<file path="src/rtl/ttt_turn_ctrl_if.sv">
// Move-request, board-occupancy and board-write signals between the turn
// controller (slave) and the player/board side (master).
interface ttt_turn_ctrl_if;
  logic       start_pulse;
  logic       player1;
  logic [3:0] player1_pos;
  logic       player2;
  logic [3:0] player2_pos;
  logic [8:0] occupied;
  logic [1:0] winner;

  logic       clr_board;
  logic       wr_en;
  logic [3:0] wr_pos;
  logic [1:0] wr_mark;
  logic [1:0] turn;
  logic [3:0] move_count;
  logic       reject;
  logic       timeout;
  logic       game_over;
  logic       draw;

  modport master (
    output start_pulse, player1, player1_pos, player2, player2_pos,
           occupied, winner,
    input  clr_board, wr_en, wr_pos, wr_mark, turn, move_count,
           reject, timeout, game_over, draw
  );

  modport slave (
    input  start_pulse, player1, player1_pos, player2, player2_pos,
           occupied, winner,
    output clr_board, wr_en, wr_pos, wr_mark, turn, move_count,
           reject, timeout, game_over, draw
  );
endinterface

</file>
<file path="src/rtl/ttt_turn_ctrl.sv">
// Tic-tac-toe turn sequencer: alternates players, validates moves against
// board occupancy, auto-moves on turn timeout and ends on win or full board.
module ttt_turn_ctrl #(
  parameter int unsigned TURN_CYCLES = 1000,
  parameter int unsigned TW          = $clog2(TURN_CYCLES)
) (
  input  logic           clock,
  input  logic           reset,
  ttt_turn_ctrl_if.slave bus
);

  typedef enum logic [2:0] {IDLE, TURN, WRITE, CHECK, DONE} state_t;
  typedef enum logic [1:0] {MARK_P1 = 2'b01, MARK_P2 = 2'b10} mark_t;

  localparam logic [TW-1:0] TIMER_LOAD = TW'(TURN_CYCLES - 1);

  state_t        state;
  mark_t         cur_player;
  logic [TW-1:0] timer;

  logic       clr_board;
  logic       wr_en;
  logic [3:0] wr_pos;
  logic [1:0] wr_mark;
  logic [1:0] turn;
  logic [3:0] move_count;
  logic       reject;
  logic       timeout;
  logic       game_over;
  logic       draw;

  logic       act_req;
  logic [3:0] act_pos;
  logic       req_legal;
  logic       free_found;
  logic [3:0] free_idx;
  logic       winner_valid;
  mark_t      next_player;

  // Only the active player's request is examined; out-of-range cells never index occupancy.
  always_comb begin
    act_req      = (cur_player == MARK_P1) ? bus.player1     : bus.player2;
    act_pos      = (cur_player == MARK_P1) ? bus.player1_pos : bus.player2_pos;
    req_legal    = act_req && (act_pos <= 4'd8) && !bus.occupied[act_pos];
    winner_valid = (bus.winner == 2'b01) || (bus.winner == 2'b10);
    next_player  = (cur_player == MARK_P1) ? MARK_P2 : MARK_P1;
  end

  always_comb begin
    free_found = 1'b0;
    free_idx   = '0;
    for (int unsigned i = 0; i < 9; i++) begin
      if (!free_found && !bus.occupied[4'(i)]) begin
        free_found = 1'b1;
        free_idx   = 4'(i);
      end
    end
  end

  always_ff @(posedge clock or posedge reset) begin
    if (reset) begin
      state      <= IDLE;
      cur_player <= MARK_P1;
      timer      <= '0;
      clr_board  <= 1'b0;
      wr_en      <= 1'b0;
      wr_pos     <= '0;
      wr_mark    <= '0;
      turn       <= '0;
      move_count <= '0;
      reject     <= 1'b0;
      timeout    <= 1'b0;
      game_over  <= 1'b0;
      draw       <= 1'b0;
    end else begin
      clr_board <= 1'b0;
      wr_en     <= 1'b0;
      reject    <= 1'b0;
      timeout   <= 1'b0;

      case (state)
        IDLE, DONE: begin
          turn <= '0;
          if (bus.start_pulse) begin
            clr_board  <= 1'b1;
            move_count <= '0;
            game_over  <= 1'b0;
            draw       <= 1'b0;
            cur_player <= MARK_P1;
            timer      <= TIMER_LOAD;
            turn       <= MARK_P1;
            state      <= TURN;
          end
        end

        TURN: begin
          // A legal request beats the timeout; an illegal one at timer=0 just times out.
          if (req_legal) begin
            wr_pos  <= act_pos;
            wr_mark <= cur_player;
            wr_en   <= 1'b1;
            turn    <= '0;
            state   <= WRITE;
          end else if (timer == '0) begin
            turn <= '0;
            if (free_found) begin
              wr_pos  <= free_idx;
              wr_mark <= cur_player;
              wr_en   <= 1'b1;
              timeout <= 1'b1;
              state   <= WRITE;
            end else begin
              game_over <= 1'b1;
              draw      <= 1'b1;
              state     <= DONE;
            end
          end else begin
            timer  <= timer - 1'b1;
            reject <= act_req;
          end
        end

        WRITE: begin
          move_count <= move_count + 4'd1;
          state      <= CHECK;
        end

        CHECK: begin
          if (winner_valid) begin
            game_over <= 1'b1;
            draw      <= 1'b0;
            state     <= DONE;
          end else if (move_count == 4'd9) begin
            game_over <= 1'b1;
            draw      <= 1'b1;
            state     <= DONE;
          end else begin
            cur_player <= next_player;
            turn       <= next_player;
            timer      <= TIMER_LOAD;
            state      <= TURN;
          end
        end

        default: state <= IDLE;
      endcase
    end
  end

  assign bus.clr_board  = clr_board;
  assign bus.wr_en      = wr_en;
  assign bus.wr_pos     = wr_pos;
  assign bus.wr_mark    = wr_mark;
  assign bus.turn       = turn;
  assign bus.move_count = move_count;
  assign bus.reject     = reject;
  assign bus.timeout    = timeout;
  assign bus.game_over  = game_over;
  assign bus.draw       = draw;

endmodule

</file>
<file path="src/flat_wrapper.sv">
// flat-port wrapper written by rule: the top's interface ports become plain ports
module ttt_turn_ctrl_flat 
#(
  parameter int unsigned TURN_CYCLES = 1000,
  parameter int unsigned TW          = $clog2(TURN_CYCLES)
)
  (clock, reset, bus_start_pulse, bus_player1, bus_player1_pos, bus_player2, bus_player2_pos, bus_occupied, bus_winner, bus_clr_board, bus_wr_en, bus_wr_pos, bus_wr_mark, bus_turn, bus_move_count, bus_reject, bus_timeout, bus_game_over, bus_draw);
  ttt_turn_ctrl_if bus_i ();
  input  logic clock;
  input  logic reset;
  input wire logic [$bits(bus_i.start_pulse)-1:0] bus_start_pulse;
  input wire logic [$bits(bus_i.player1)-1:0] bus_player1;
  input wire logic [$bits(bus_i.player1_pos)-1:0] bus_player1_pos;
  input wire logic [$bits(bus_i.player2)-1:0] bus_player2;
  input wire logic [$bits(bus_i.player2_pos)-1:0] bus_player2_pos;
  input wire logic [$bits(bus_i.occupied)-1:0] bus_occupied;
  input wire logic [$bits(bus_i.winner)-1:0] bus_winner;
  output wire logic [$bits(bus_i.clr_board)-1:0] bus_clr_board;
  output wire logic [$bits(bus_i.wr_en)-1:0] bus_wr_en;
  output wire logic [$bits(bus_i.wr_pos)-1:0] bus_wr_pos;
  output wire logic [$bits(bus_i.wr_mark)-1:0] bus_wr_mark;
  output wire logic [$bits(bus_i.turn)-1:0] bus_turn;
  output wire logic [$bits(bus_i.move_count)-1:0] bus_move_count;
  output wire logic [$bits(bus_i.reject)-1:0] bus_reject;
  output wire logic [$bits(bus_i.timeout)-1:0] bus_timeout;
  output wire logic [$bits(bus_i.game_over)-1:0] bus_game_over;
  output wire logic [$bits(bus_i.draw)-1:0] bus_draw;
  assign bus_i.start_pulse = bus_start_pulse;
  assign bus_i.player1 = bus_player1;
  assign bus_i.player1_pos = bus_player1_pos;
  assign bus_i.player2 = bus_player2;
  assign bus_i.player2_pos = bus_player2_pos;
  assign bus_i.occupied = bus_occupied;
  assign bus_i.winner = bus_winner;
  assign bus_clr_board = bus_i.clr_board;
  assign bus_wr_en = bus_i.wr_en;
  assign bus_wr_pos = bus_i.wr_pos;
  assign bus_wr_mark = bus_i.wr_mark;
  assign bus_turn = bus_i.turn;
  assign bus_move_count = bus_i.move_count;
  assign bus_reject = bus_i.reject;
  assign bus_timeout = bus_i.timeout;
  assign bus_game_over = bus_i.game_over;
  assign bus_draw = bus_i.draw;
  ttt_turn_ctrl #(.TURN_CYCLES(TURN_CYCLES), .TW(TW)) u_core (.clock(clock), .reset(reset), .bus(bus_i));
endmodule
</file>
<file path="config.mk">
export PLATFORM = ihp-sg13g2
export DESIGN_NAME = ttt_turn_ctrl_flat
export DESIGN_NICKNAME = d
export VERILOG_FILES = /design/src/rtl/ttt_turn_ctrl_if.sv /design/src/rtl/ttt_turn_ctrl.sv /design/src/flat_wrapper.sv
export SDC_FILE = /design/constraint.sdc
export NUM_CORES = 1
export LEC_CHECK = 0
export ABC_AREA = 1
export BUFFER_PORTS_ARGS = -buffer_cell sg13g2_buf_4
export CAP_MARGIN = 15
export CORE_MARGIN = 20
export CORE_UTILIZATION = 40
export CTS_BUF_LIST = sg13g2_buf_8 sg13g2_buf_16
export CTS_CLUSTER_SIZE = 4
export DETAILED_ROUTE_END_ITERATION = 7
export GPL_ROUTABILITY_DRIVEN = 0
export PLACE_DENSITY = 0.63
export SYNTH_ARGS = -nofsm -noshare
export SYNTH_HDL_FRONTEND = slang
export SYNTH_SLANG_ARGS = --single-unit
</file>
<file path="constraint.sdc">
create_clock -name clock -period 2.5 [get_ports clock]
set_clock_uncertainty 0.2 [all_clocks]
set_input_delay 0.125 -clock clock [delete_from_list [all_inputs] [get_ports clock]]
set_output_delay 0.125 -clock clock [all_outputs]
set_load 0.01 [all_outputs]
</file>
==> results.txt, run 1 <==
----------------------------------------------------
[Synth]
  Post-Synthesis Net Count ... approximately 290
  Number of instances in the synthesized netlist ... roughly 270
  Post-synthesis sequential area ratio ... 0.460
  Area share of the largest cell type after synthesis ... 0.460
  Synthesis-stage register bit count ... 33
  Total number of yosys warnings ... 1
  Yosys top cell by area ... dfrbpq_1
  Largest cells by area after synthesis ... dfrbpq_1 (46%), nand2_1 (17%), nand3_1 (7.0%), inv_1 (5.0%), o21ai_1 (4.9%)
  Unique masters post-synth ... 25
  Cell area after synthesis ... ~0.0035 mm^2
  Average cell area after synthesis ... between 10 and 15 um^2

[Clocking]
  H-Tree Level Count ... 3
  Root cell of the clock tree ... buf_8
  Clock buffer depth ... 2
  Number of clock buffers inserted by TritonCTS ... 9
  Clock tree from TritonCTS ... built
  Source-to-sink clock delay at the later pin of the worst-skew pair ... around 170 ps
  Post-CTS setup-driven buffer insertion count ... 0
  Clock-pin slew on the worst setup and hold paths ... 30 ps
  Number of cells upsized or downsized after cts ... 0
  Clock sinks ... 33

[Floorplan]
  Area of the core ... roughly 0.0085 mm^2
  Number of tapcells ... 0
  Vertical extent of the die ... 134 um
  Number of ports placed on the die boundary ... 42
  Std cell rows ... 24
  Starting density of the core ... 0.414
  Die width ... approximately 130 um
  Total Die Area ... approximately 0.018 mm^2

[Finish]
  Layout Utilization ... 0.523
  Most frequent cells in the layout ... nand2_1 (80), buf_4 (41), inv_1 (39), dfrbpq_1 (33), nand3_1 (27)
  Inserted Diodes ... 0
  Leading cell type in the layout, fill and taps excluded ... nand2_1
  Proportion of layout cells with a drive suffix above 1 ... 0.197
  Layout-stage area growth over the synthesis result ... 26.4%
  Final instance area ... 0.00444 mm^2
  Post-layout net count ... between 300 and 400

[STA]
  Final clock period utilization by the worst path ... 0.772
  Final Slew Violations ... 0
  RSZ-0062 raised after global routing ... no
  Final setup violating endpoints ... 0
  Slew at the pin closest to its max-slew limit ... 370 ps
  Worst relative slew slack ... 0.853
  Pins over their fanout limit ... 0
  Clock period minus final worst setup slack ... a little under 2000 ps
  TNS Setup ... 0 ps
  Achievable frequency ... around 0.52 GHz
  Final Hold Violating Endpoints ... 0

[GRT]
  Initial antenna violation count ... 0
  Largest net degree at the start of global routing ... 9
  Vias in the first global route ... roughly 1.9k
  Total routing resource utilization after global routing ... 0.0563
  Wire length of the first global-routing pass ... about 11,000 um
  Final global-route overflow total ... 0

[Pwr]
  Share of power burned in combinational logic ... 0.329
  Int Power ... ~1.6 mW
  Sw Pwr ... 0.675 mW
  Overall power of the completed layout ... 2.29 mW
  Leakage power figure ... between 200 and 300 nW
  Relative contribution of sequential cells to total power ... 0.485
  Worst IR Drop VDD ... between 0.002 and 0.003 V
  Switching share of power ... 0.295
  Cell area power density ... approximately 500 mW/mm^2
  Part of the total power dissipated in the clock network ... 0.186

[Detailed routing]
  Via density per instance ... around 5.5
  DRC violations left ... 0
  Total vias in the final route ... 1,829
  Antenna Violating Nets Remaining ... 0
  Wire length after detailed routing ... between 6000 and 7000 um
  Router iterations before antenna repair ... 4
  Number of DRC markers after the initial detailed-route iteration ... 76
  WL/cell ... approximately 20 um

[Setup path]
  Critical path type ... flop to flop
  Worst Path Max Fanout ... 8
  Critical Path Sink Type ... flop
  Arrival time at the worst endpoint ... 1780 ps
  Critical path launch point type ... flop
  Required time at the worst-slack endpoint ... about 2400 ps

[Hold path]
  Hold/Removal Path Class ... input pin to flop

[Placement]
  Placed Instance Area ... 0.00416 mm^2
  # port buffers ... between 40 and 50
  DPL Wire Length ... ~5400 um

[Flow run]
  Number of max-capacitance violations reported ... 0

[Status]
  Outcome ... finished clean

----------------------------------------------------
[cells in the mapped netlist]
cell      count
a21o_1        1
a21oi_1      16
a221oi_1      1
a22oi_1       1
and3_1        1
buf_1         1
buf_2         1
buf_4         1
dfrbpq_1     33
inv_1        32
inv_4         1
nand2_1      80
nand2_2       7
nand2b_1      6
nand2b_2      2
nand3_1      27
nand4_1       1
nor2_1       21
nor2_2        5
nor2b_1       4
nor3_1        4
nor3_2        1
o21ai_1      19
or2_1         1
xnor2_1       1
[stage by stage]
stage,hold slack [ps],setup WS [ps],std cells
final,27.7,569,335
after global routing,51.7,368,335
after CTS,31.5,568,335
after detailed placement,84.2,584,317
after global placement,82.7,646,317
after floorplan,48.7,1050,268
[final cells by class]
type                            count  area (um^2)
Clock buffer                        9          212
Clock inverter                      7         38.1
Fill cell                         518         4050
Inverter                           33          185
Multi-Input combinational cell    199         1680
Sequential cell                    33         1620
Timing Repair Buffer               54          708
[power by group through the flow]
stage / logic (mW) / clock network, mW / registers [mW]
floorplan: 0.475 / 0 / 1.11
global placement: 0.753 / 0 / 1.12
detailed placement: 0.756 / 0 / 1.12
CTS: 0.764 / 0.435 / 1.11
global route: 0.858 / 0.460 / 1.13
finish: 0.754 / 0.425 / 1.11
[kinds of logic after synthesis]
group / synth area share
flip-flops: 0.460
AND/OR/NAND/NOR: 0.374
AO/OA/AOI/OAI: 0.101
buffers and inverters: 0.0614
XOR/XNOR: 0.00413
[routing by layer]
metal	global-route usage	vias up	wire length, um
Metal4	0.000803	0	128
Metal2	0.136	793	3440
Metal3	0.0939	23	3080
Metal1	-	1013	-
Metal5	0	-	0
[critical path, cell delays in order, from the launching register on]
cell and delay, ps:
dfrbpq_1 190, nor2_2 70, buf_1 160, nor2b_1 60
nand2b_1 120, nor2_1 70, nand2_1 70, a21oi_1 80
nand3_1 250, nand2_2 90, nand2_2 100, nand2_2 60
buf_1 160, nand2_1 80, nand2_1 40
[flip-flops by register name (all words and copies together) (netlist names), 2 cells and up]
register               cells
u_core.timer              10
u_core.cur_player          2
u_core.bus.turn            2
u_core.bus.wr_mark         2
u_core.bus.move_count      4
u_core.state               3
u_core.bus.wr_pos          4
[repair_timing]
| action | CTS | global route |
|---|---|---|
| endpoints found under the hold margin | 4 | 0 |
| endpoints found under the setup margin | 0 | 0 |
| hold buffers | 2 | 0 |
[final timing paths]
| check | startpoint | to | slack (ps) | cells past startpoint |
|---|---|---|---|---|
| setup / recovery | u_core.cur_player[0] | u_core.timer[3] | 570 | 14 |
| setup reg to reg | u_core.cur_player[0] | u_core.timer[3] | 570 | 14 |
| hold reg to reg | u_core.bus.draw | u_core.bus.draw | 90 | 2 |
| min in group asynchronous | reset | u_core.timer[8] | 390 | 3 |
| max in group asynchronous | reset | u_core.bus.wr_mark[1] | 1210 | 5 |
| hold / removal | bus_player2 | u_core.bus.reject | 30 | 3 |
Note: power is estimated with default switching activity, not from simulation.
==> run 2, diff against run 1 <==
--- a/config.mk
+++ b/config.mk
@@ -14,7 +14,7 @@
 export CTS_CLUSTER_SIZE = 4
 export DETAILED_ROUTE_END_ITERATION = 7
 export GPL_ROUTABILITY_DRIVEN = 0
-export PLACE_DENSITY = 0.63
+export PLACE_DENSITY = 0.66
 export SYNTH_ARGS = -nofsm -noshare
 export SYNTH_HDL_FRONTEND = slang
 export SYNTH_SLANG_ARGS = --single-unit
==> constraint.sdc (replaced) <==
create_clock -name clock -period 1.72 [get_ports clock]
set_clock_uncertainty 0.2 [all_clocks]
set_input_delay 0.086 -clock clock [delete_from_list [all_inputs] [get_ports clock]]
set_output_delay 0.086 -clock clock [all_outputs]
set_load 0.01 [all_outputs]
==> run 2 against run 1 <==
  * Cell count rose by 4.5%
  * Sequential cell count unchanged
  * Setup slack got worse by 440 ps
  * Non-clock buffer count grew 15
  * Critical path depth up 1
  * Critical endpoint is now u_core.timer[5]
==> results.txt, run 2 (same netlist as run 1, synthesis figures left out) <==
----------------------------------------------------
[STA]
  TNS Setup ... 0 ps (unchanged)
  Final WS setup ... 126 ps (was 569 ps)
  Final clock period utilization by the worst path ... 0.927 (was 0.772)
  Pins over their fanout limit ... 0 (unchanged)
  Clock period minus final worst setup slack ... 1590 ps (was 1930 ps)
  Worst hold slack ... 11.3 ps (was 27.7 ps)
  Final Slew Violations ... 0 (unchanged)
  Worst relative slew slack ... 0.878 (was 0.853)
  Achievable frequency ... 0.627 GHz (was 0.518 GHz)
  Final setup violating endpoints ... 0 (unchanged)
  Slew at the pin closest to its max-slew limit ... 306 ps (was 370 ps)
  Final Hold Violating Endpoints ... 0 (unchanged)

[Finish]
  Final instance area ... 0.00461 mm^2 (was 0.00444 mm^2)
  Layout-stage area growth over the synthesis result ... 31.2% (was 26.4%)
  Top register by number of flip-flops ... u_core.timer (unchanged)
  Inserted Diodes ... 0 (unchanged)
  Most frequent cells in the layout ... nand2_1 (77), buf_4 (42), inv_1 (39), dfrbpq_1 (32), nand3_1 (27) (was nand2_1 (80), buf_4 (41), inv_1 (39), dfrbpq_1 (33), nand3_1 (27))
  Largest register FFs ... 10 (unchanged)
  Post-layout net count ... 369 (was 354)
  Proportion of layout cells with a drive suffix above 1 ... 0.217 (was 0.197)
  Leading cell type in the layout, fill and taps excluded ... nand2_1 (unchanged)
  Largest registers ranked by flip-flop count ... u_core.timer: 10 flops, u_core.bus.move_count: 4 flops, u_core.bus.wr_pos: 4 flops (unchanged)

[Detailed routing]
  WL Metal3 ... 3070 um (was 3080 um)
  Antenna Violating Nets Remaining ... 0 (unchanged)
  DRT Metal2 WL ... 3560 um (was 3440 um)
  WL/cell ... 19.4 um (was 19.9 um)
  Metal4 Routed Length ... 162 um (was 128 um)
  Number of DRC markers after the initial detailed-route iteration ... 97 (was 76)
  Via density per instance ... 5.30 (was 5.46)
  Total vias in the final route ... 1,856 (was 1,829)
  Wire length after detailed routing ... 6790 um (was 6650 um)
  DRC violations left ... 0 (unchanged)
  Router iterations before antenna repair ... 4 (unchanged)

[Clocking]
  Source-to-sink clock delay at the later pin of the worst-skew pair ... 170 ps (about the same)
  Root cell of the clock tree ... buf_8 (unchanged)
  Clock-pin slew on the worst setup and hold paths ... 30 ps (about the same)
  Number of clock buffers inserted by TritonCTS ... 9 (unchanged)
  Clock sinks ... 33 (unchanged)
  H-Tree Level Count ... 3 (unchanged)
  Clock tree from TritonCTS ... built (unchanged)
  Clock buffer depth ... 2 (unchanged)

[Placement]
  Minimum setup slack after placement ... 83.0 ps (was 584 ps)
  Placed Instance Area ... 0.00427 mm^2 (was 0.00416 mm^2)
  DPL Wire Length ... 5480 um (was 5390 um)
  # port buffers ... 41 (unchanged)

[Floorplan]
  Starting density of the core ... 0.414 (unchanged)
  Area of the core ... 0.00849 mm^2 (unchanged)
  Number of tapcells ... 0 (unchanged)
  Vertical extent of the die ... 134 um (unchanged)
  Std cell rows ... 24 (unchanged)
  Number of ports placed on the die boundary ... 42 (unchanged)
  Total Die Area ... 0.0179 mm^2 (unchanged)
  Die width ... 134 um (unchanged)

[GRT]
  Final global-route overflow total ... 0 (unchanged)
  Largest net degree at the start of global routing ... 9 (unchanged)
  Total routing resource utilization after global routing ... 0.0554 (was 0.0563)
  Initial antenna violation count ... 0 (unchanged)
  Wire length of the first global-routing pass ... 10,900 um (was 11,000 um)
  Vias in the first global route ... 1,891 (was 1,941)

[Pwr]
  Overall power of the completed layout ... 3.44 mW (was 2.29 mW)
  Cell area power density ... 747 mW/mm^2 (was 515 mW/mm^2)
  Leakage power figure ... 270 nW (was 276 nW)
  Worst IR Drop VDD ... 0.00634 V (was 0.00276 V)

[Hold path]
  Start point of the worst hold path ... bus_player2 (unchanged)
  Hold/Removal Path Class ... input pin to flop (unchanged)
  Instance count along the most critical hold path ... 3 (unchanged)
  Worst Hold End ... u_core.bus.reject (unchanged)

[Setup path]
  Setup slack, reg-to-reg ... 130 ps (was 570 ps)
  Worst Path Max Fanout ... 7 (was 8)
  Critical Path Sink Type ... flop (unchanged)
  Worst reg2reg path depth ... 15 (was 14)
  Arrival time at the worst endpoint ... 1450 ps (was 1780 ps)
  Required time at the worst-slack endpoint ... 1570 ps (was 2350 ps)
  Reg-to-reg startpoint ... u_core.cur_player[0] (unchanged)
  Critical path type ... flop to flop (unchanged)
  End of the worst register-to-register path ... u_core.timer[5] (was u_core.timer[3])
  Critical path launch point type ... flop (unchanged)

[Status]
  Outcome ... finished clean (unchanged)

[Flow run]
  Number of max-capacitance violations reported ... 0 (unchanged)

----------------------------------------------------
[run 2: changes by cell type in the layout (fill, tap and decap cells not counted), sizes merged]
| cell | delta |
|---|---|
| buf | +15 |
[run 2: metrics by stage]
step | util | instances
global route | 0.543 | 350
finish | 0.543 | 350
detailed placement | 0.503 | 328
floorplan | - | 268
global placement | 0.503 | 328
CTS | 0.537 | 346
[run 2: layout make-up]
class	instances	area, um^2
clock inverters	7	38.1
flip-flops and latches	33	1620
multi-input cells	199	1700
inverters	33	185
repair buffers	69	860
fillers	497	3880
clock buffers	9	212
[run 2: power breakdown]
part / switching, mW / internal (mW)
clock: 0.223 / 0.395
sequential: 0.125 / 1.48
combinational: 0.665 / 0.558
[run 2: worst max-delay path by stage]
stage,startpoint,to,slack [ps],cells past startpoint
floorplan,u_core.timer[0],u_core.bus.wr_pos[0],270,13
global placement,u_core.cur_player[1],u_core.bus.wr_pos[1],120,13
detailed placement,u_core.cur_player[0],u_core.bus.wr_pos[0],80,13
CTS,u_core.cur_player[0],u_core.bus.wr_pos[0],80,13
global route,u_core.timer[1],u_core.state[2],-5,12
finish,u_core.cur_player[0],u_core.timer[5],130,15
[run 2: layer usage]
layer   GRT usage  part of all wire
Metal2      0.134              0.52
Metal3     0.0923              0.45
Metal5          0                 0
Metal4   0.000535             0.024
[run 2: timing repair]
item,in CTS,in global routing
setup buffers,0,4
endpoints found under the hold margin,6,0
hold buffers,2,0
setup endpoints to repair,0,18
resized for setup,0,8
[run 2: critical path: stages, from the launching register on]
cell and delay [ps]:
dfrbpq_2 190, nor2_2 150, buf_8 120, nand2_1 60, nand3_1 60, nand2_1 50
nand2_1 40, nand2_1 50, nand2_1 40, nand3_1 120, nand2_2 80, nand2_2 70
nand2_2 70, buf_8 100, nand2_1 50, nand2_1 30
==> run 3, diff against run 2 <==
--- a/config.mk
+++ b/config.mk
@@ -14,7 +14,7 @@
 export CTS_CLUSTER_SIZE = 4
 export DETAILED_ROUTE_END_ITERATION = 7
 export GPL_ROUTABILITY_DRIVEN = 0
-export PLACE_DENSITY = 0.66
+export PLACE_DENSITY = 0.63
 export SYNTH_ARGS = -nofsm -noshare
 export SYNTH_HDL_FRONTEND = slang
 export SYNTH_SLANG_ARGS = --single-unit
==> constraint.sdc (replaced) <==
create_clock -name clock -period 1.8 [get_ports clock]
set_clock_uncertainty 0.2 [all_clocks]
set_input_delay 0.09 -clock clock [delete_from_list [all_inputs] [get_ports clock]]
set_output_delay 0.09 -clock clock [all_outputs]
set_load 0.01 [all_outputs]
==> run 3 against run 2 <==
  * The run now ends with hold timing unresolved
  * Hold slack got worse by 14 ps
  * First-iteration DRC count decreased by 1.0%
  * Sequential power decreased by 4%
  * Register-to-register slack improved by 40 ps
  * Critical path depth decreased by 1
  * Non-clock buffer count decreased by 2
  * Utilization decreased by 0.77 points
  * Combinational power decreased by 9%
  * Clock power decreased by 4.5%
  * Die area unchanged
  * Critical path type unchanged
  * Largest cell class unchanged
==> results.txt, run 3 (same netlist as run 1, synthesis figures left out) <==
----------------------------------------------------
[Status]
  Failing checks ... hold timing
  Outcome ... complete, but fails checks (was finished clean)

[Finish]
  Top register by number of flip-flops ... u_core.timer (unchanged)
  Largest register FFs ... 10 (unchanged)
  Layout-stage area growth over the synthesis result ... 29.4% (was 31.2%)
  Storage cell area ... 0.00162 mm^2 (about the same)
  Leading cell type in the layout, fill and taps excluded ... nand2_1 (unchanged)
  Post-layout net count ... 367 (was 369)
  Layout Utilization ... 0.536 (was 0.543)
  Multi-input gate area ... 0.00169 mm^2 (was 0.00170 mm^2)
  Proportion of layout cells with a drive suffix above 1 ... 0.216 (was 0.217)
  Largest registers ranked by flip-flop count ... u_core.timer: 10 flops, u_core.bus.move_count: 4 flops, u_core.bus.wr_pos: 4 flops (unchanged)
  Final instance area ... 0.00455 mm^2 (was 0.00461 mm^2)
  Most frequent cells in the layout ... nand2_1 (78), buf_4 (41), inv_1 (39), dfrbpq_1 (33), nand3_1 (27) (was nand2_1 (77), buf_4 (42), inv_1 (39), dfrbpq_1 (32), nand3_1 (27))
  Number of filler cells placed in the layout ... 500 (was 497)
  Inserted Diodes ... 0 (unchanged)

[STA]
  Worst relative slew slack ... 0.898 (was 0.878)
  Worst hold slack ... -2.61 ps (was 11.3 ps)
  Slew at the pin closest to its max-slew limit ... 256 ps (was 306 ps)
  Achievable frequency ... 0.611 GHz (was 0.627 GHz)
  Clock period minus final worst setup slack ... 1640 ps (was 1590 ps)
  Final WS setup ... 165 ps (was 126 ps)
  Final Hold Violating Endpoints ... 1 (was 0)
  Pins over their fanout limit ... 0 (unchanged)
  Final setup violating endpoints ... 0 (unchanged)
  Final clock period utilization by the worst path ... 0.909 (was 0.927)
  Final Slew Violations ... 0 (unchanged)
  RSZ-0062 raised after global routing ... yes

[Placement]
  Minimum setup slack after placement ... 90.2 ps (was 83.0 ps)
  # port buffers ... 41 (unchanged)
  DPL Wire Length ... 5340 um (was 5480 um)
  Placed Instance Area ... 0.00422 mm^2 (was 0.00427 mm^2)

[Clocking]
  Clock buffer depth ... 2 (unchanged)
  Clock-pin slew on the worst setup and hold paths ... 30 ps (about the same)
  H-Tree Level Count ... 3 (unchanged)
  Number of clock buffers inserted by TritonCTS ... 9 (unchanged)
  Clock tree from TritonCTS ... built (unchanged)
  Root cell of the clock tree ... buf_8 (unchanged)
  Clock sinks ... 33 (unchanged)
  Source-to-sink clock delay at the later pin of the worst-skew pair ... 170 ps (about the same)

[Floorplan]
  Area of the core ... 0.00849 mm^2 (unchanged)
  Die width ... 134 um (unchanged)
  Starting density of the core ... 0.414 (unchanged)
  Vertical extent of the die ... 134 um (unchanged)
  Number of ports placed on the die boundary ... 42 (unchanged)
  Total Die Area ... 0.0179 mm^2 (unchanged)
  Std cell rows ... 24 (unchanged)
  Number of tapcells ... 0 (unchanged)

[GRT]
  Final global-route overflow total ... 0 (unchanged)
  Initial antenna violation count ... 0 (unchanged)
  Vias in the first global route ... 1,950 (was 1,891)
  Largest net degree at the start of global routing ... 9 (unchanged)
  Wire length of the first global-routing pass ... 11,200 um (was 10,900 um)
  Total routing resource utilization after global routing ... 0.0565 (was 0.0554)

[Setup path]
  End of the worst register-to-register path ... u_core.bus.wr_pos[2] (was u_core.timer[5])
  Critical path launch point type ... flop (unchanged)
  Buffers plus inverters on the worst setup path ... 3 (was 2)
  Reg-to-reg startpoint ... u_core.cur_player[0] (unchanged)
  Required time at the worst-slack endpoint ... 1650 ps (was 1570 ps)
  Arrival time at the worst endpoint ... 1490 ps (was 1450 ps)
  Setup slack, reg-to-reg ... 160 ps (was 130 ps)
  Worst reg2reg path depth ... 14 (was 15)
  Slowest cell on the critical path ... dfrbpq_1 (was dfrbpq_2)
  Critical Path Sink Type ... flop (unchanged)
  Critical path type ... flop to flop (unchanged)
  Most common cell on crit path ... nand2_1 (unchanged)
  Largest stage delay on the critical path ... 190 ps (about the same)
  Chain of cells forming the critical path ... nor2_2 > buf_2 > nand2_2 > nand2_2 > nand2_1 > nand3_1 > nand2_1 > nand2_1 > nand3_1 > buf_2 > buf_1 > o21ai_1 > nand2_1 > nand2_1 (was nor2_2 > buf_8 > nand2_1 > nand3_1 > nand2_1 > nand2_1 > nand2_1 > nand2_1 > nand3_1 > nand2_2 > nand2_2 > nand2_2 > buf_8 > nand2_1 > nand2_1)
  Worst Path Max Fanout ... 7 (unchanged)
  First element of the critical path ... u_core.cur_player[0] (unchanged)
  Family with the most delay on the worst path ... simple AND/OR/NAND/NOR gates (unchanged)

[Hold path]
  Start point of the worst hold path ... bus_player2 (unchanged)
  Worst Hold End ... u_core.bus.reject (unchanged)
  Hold/Removal Path Class ... input pin to flop (unchanged)
  Instance count along the most critical hold path ... 3 (unchanged)

[Pwr]
  Sw Pwr ... 0.951 mW (was 1.01 mW)
  Worst IR Drop VDD ... 0.0157 V (was 0.00634 V)
  Relative contribution of sequential cells to total power ... 0.476 (was 0.465)
  Leakage power figure ... 273 nW (was 270 nW)
  Part of the total power dissipated in the clock network ... 0.183 (was 0.180)
  Share of power burned in combinational logic ... 0.342 (was 0.355)
  Switching share of power ... 0.294 (about the same)
  Overall power of the completed layout ... 3.24 mW (was 3.44 mW)
  Cell area power density ... 712 mW/mm^2 (was 747 mW/mm^2)
  Int Power ... 2.29 mW (was 2.43 mW)

[Detailed routing]
  Antenna Violating Nets Remaining ... 0 (unchanged)
  Via density per instance ... 5.46 (was 5.30)
  Wire length after detailed routing ... 6740 um (was 6790 um)
  WL/cell ... 19.4 um (about the same)
  Total vias in the final route ... 1,901 (was 1,856)
  Router iterations before antenna repair ... 4 (unchanged)
  Number of DRC markers after the initial detailed-route iteration ... 96 (was 97)
  DRC violations left ... 0 (unchanged)

[Flow run]
  Number of max-capacitance violations reported ... 0 (unchanged)

----------------------------------------------------
## run 3: area by class of cell
type | count | share of cell area
timing repair buffer | 67 | 0.177
multi-input combinational | 199 | 0.372
sequential | 33 | 0.355
clock buffer | 9 | 0.0467
inverter | 33 | 0.0407
clock inverter | 7 | 0.00838
## run 3: repair_timing
| item | 4_1_cts | 5_1_grt |
|---|---|---|
| setup buffers | 0 | 6 |
| resized for setup | 0 | 8 |
| hold endpoints to repair | 5 | 0 |
| endpoints found under the setup margin | 0 | 16 |
| hold buffers | 1 | 0 |
## run 3: stage by stage
step / std cells / TNS (ps)
after global placement: 325 / 0
after floorplan: 268 / 0
after detailed placement: 325 / 0
after global routing: 348 / -23.3
final: 348 / 0
after CTS: 342 / 0
## run 3: routing by layer
layer / wire (um) / track usage / vias up
Metal5: 0 / 0 / -
Metal4: 106 / 0.00107 / 0
Metal3: 3080 / 0.0925 / 24
Metal2: 3560 / 0.138 / 834
Metal1: - / - / 1043
## run 3: worst max-delay path by stage
| stage | cells past startpoint | slack, ps | endpoint |
|---|---|---|---|
| after floorplan | 13 | 350 | u_core.bus.wr_pos[0] |
| after global placement | 15 | 120 | u_core.bus.wr_pos[0] |
| after detailed placement | 14 | 90 | u_core.bus.wr_pos[2] |
| after CTS | 14 | 80 | u_core.bus.wr_pos[2] |
| after global routing | 13 | -20 | u_core.bus.wr_pos[2] |
| final | 14 | 160 | u_core.bus.wr_pos[2] |
## run 3: power groups by stage
stage	clock, mW	combinational [mW]	sequential [mW]
floorplan	0	0.660	1.55
global placement	0	1.08	1.55
detailed placement	0	1.08	1.55
CTS	0.605	1.09	1.54
global route	0.642	1.26	1.57
finish	0.591	1.11	1.54
## run 3: worst reg2reg max path: stages (launching register included)
cell	delay, ps
dfrbpq_1	190
nor2_2	110
buf_2	130
nand2_2	70
nand2_2	60
nand2_1	50
nand3_1	40
nand2_1	50
nand2_1	40
nand3_1	110
buf_2	130
buf_1	120
o21ai_1	100
nand2_1	70
nand2_1	40
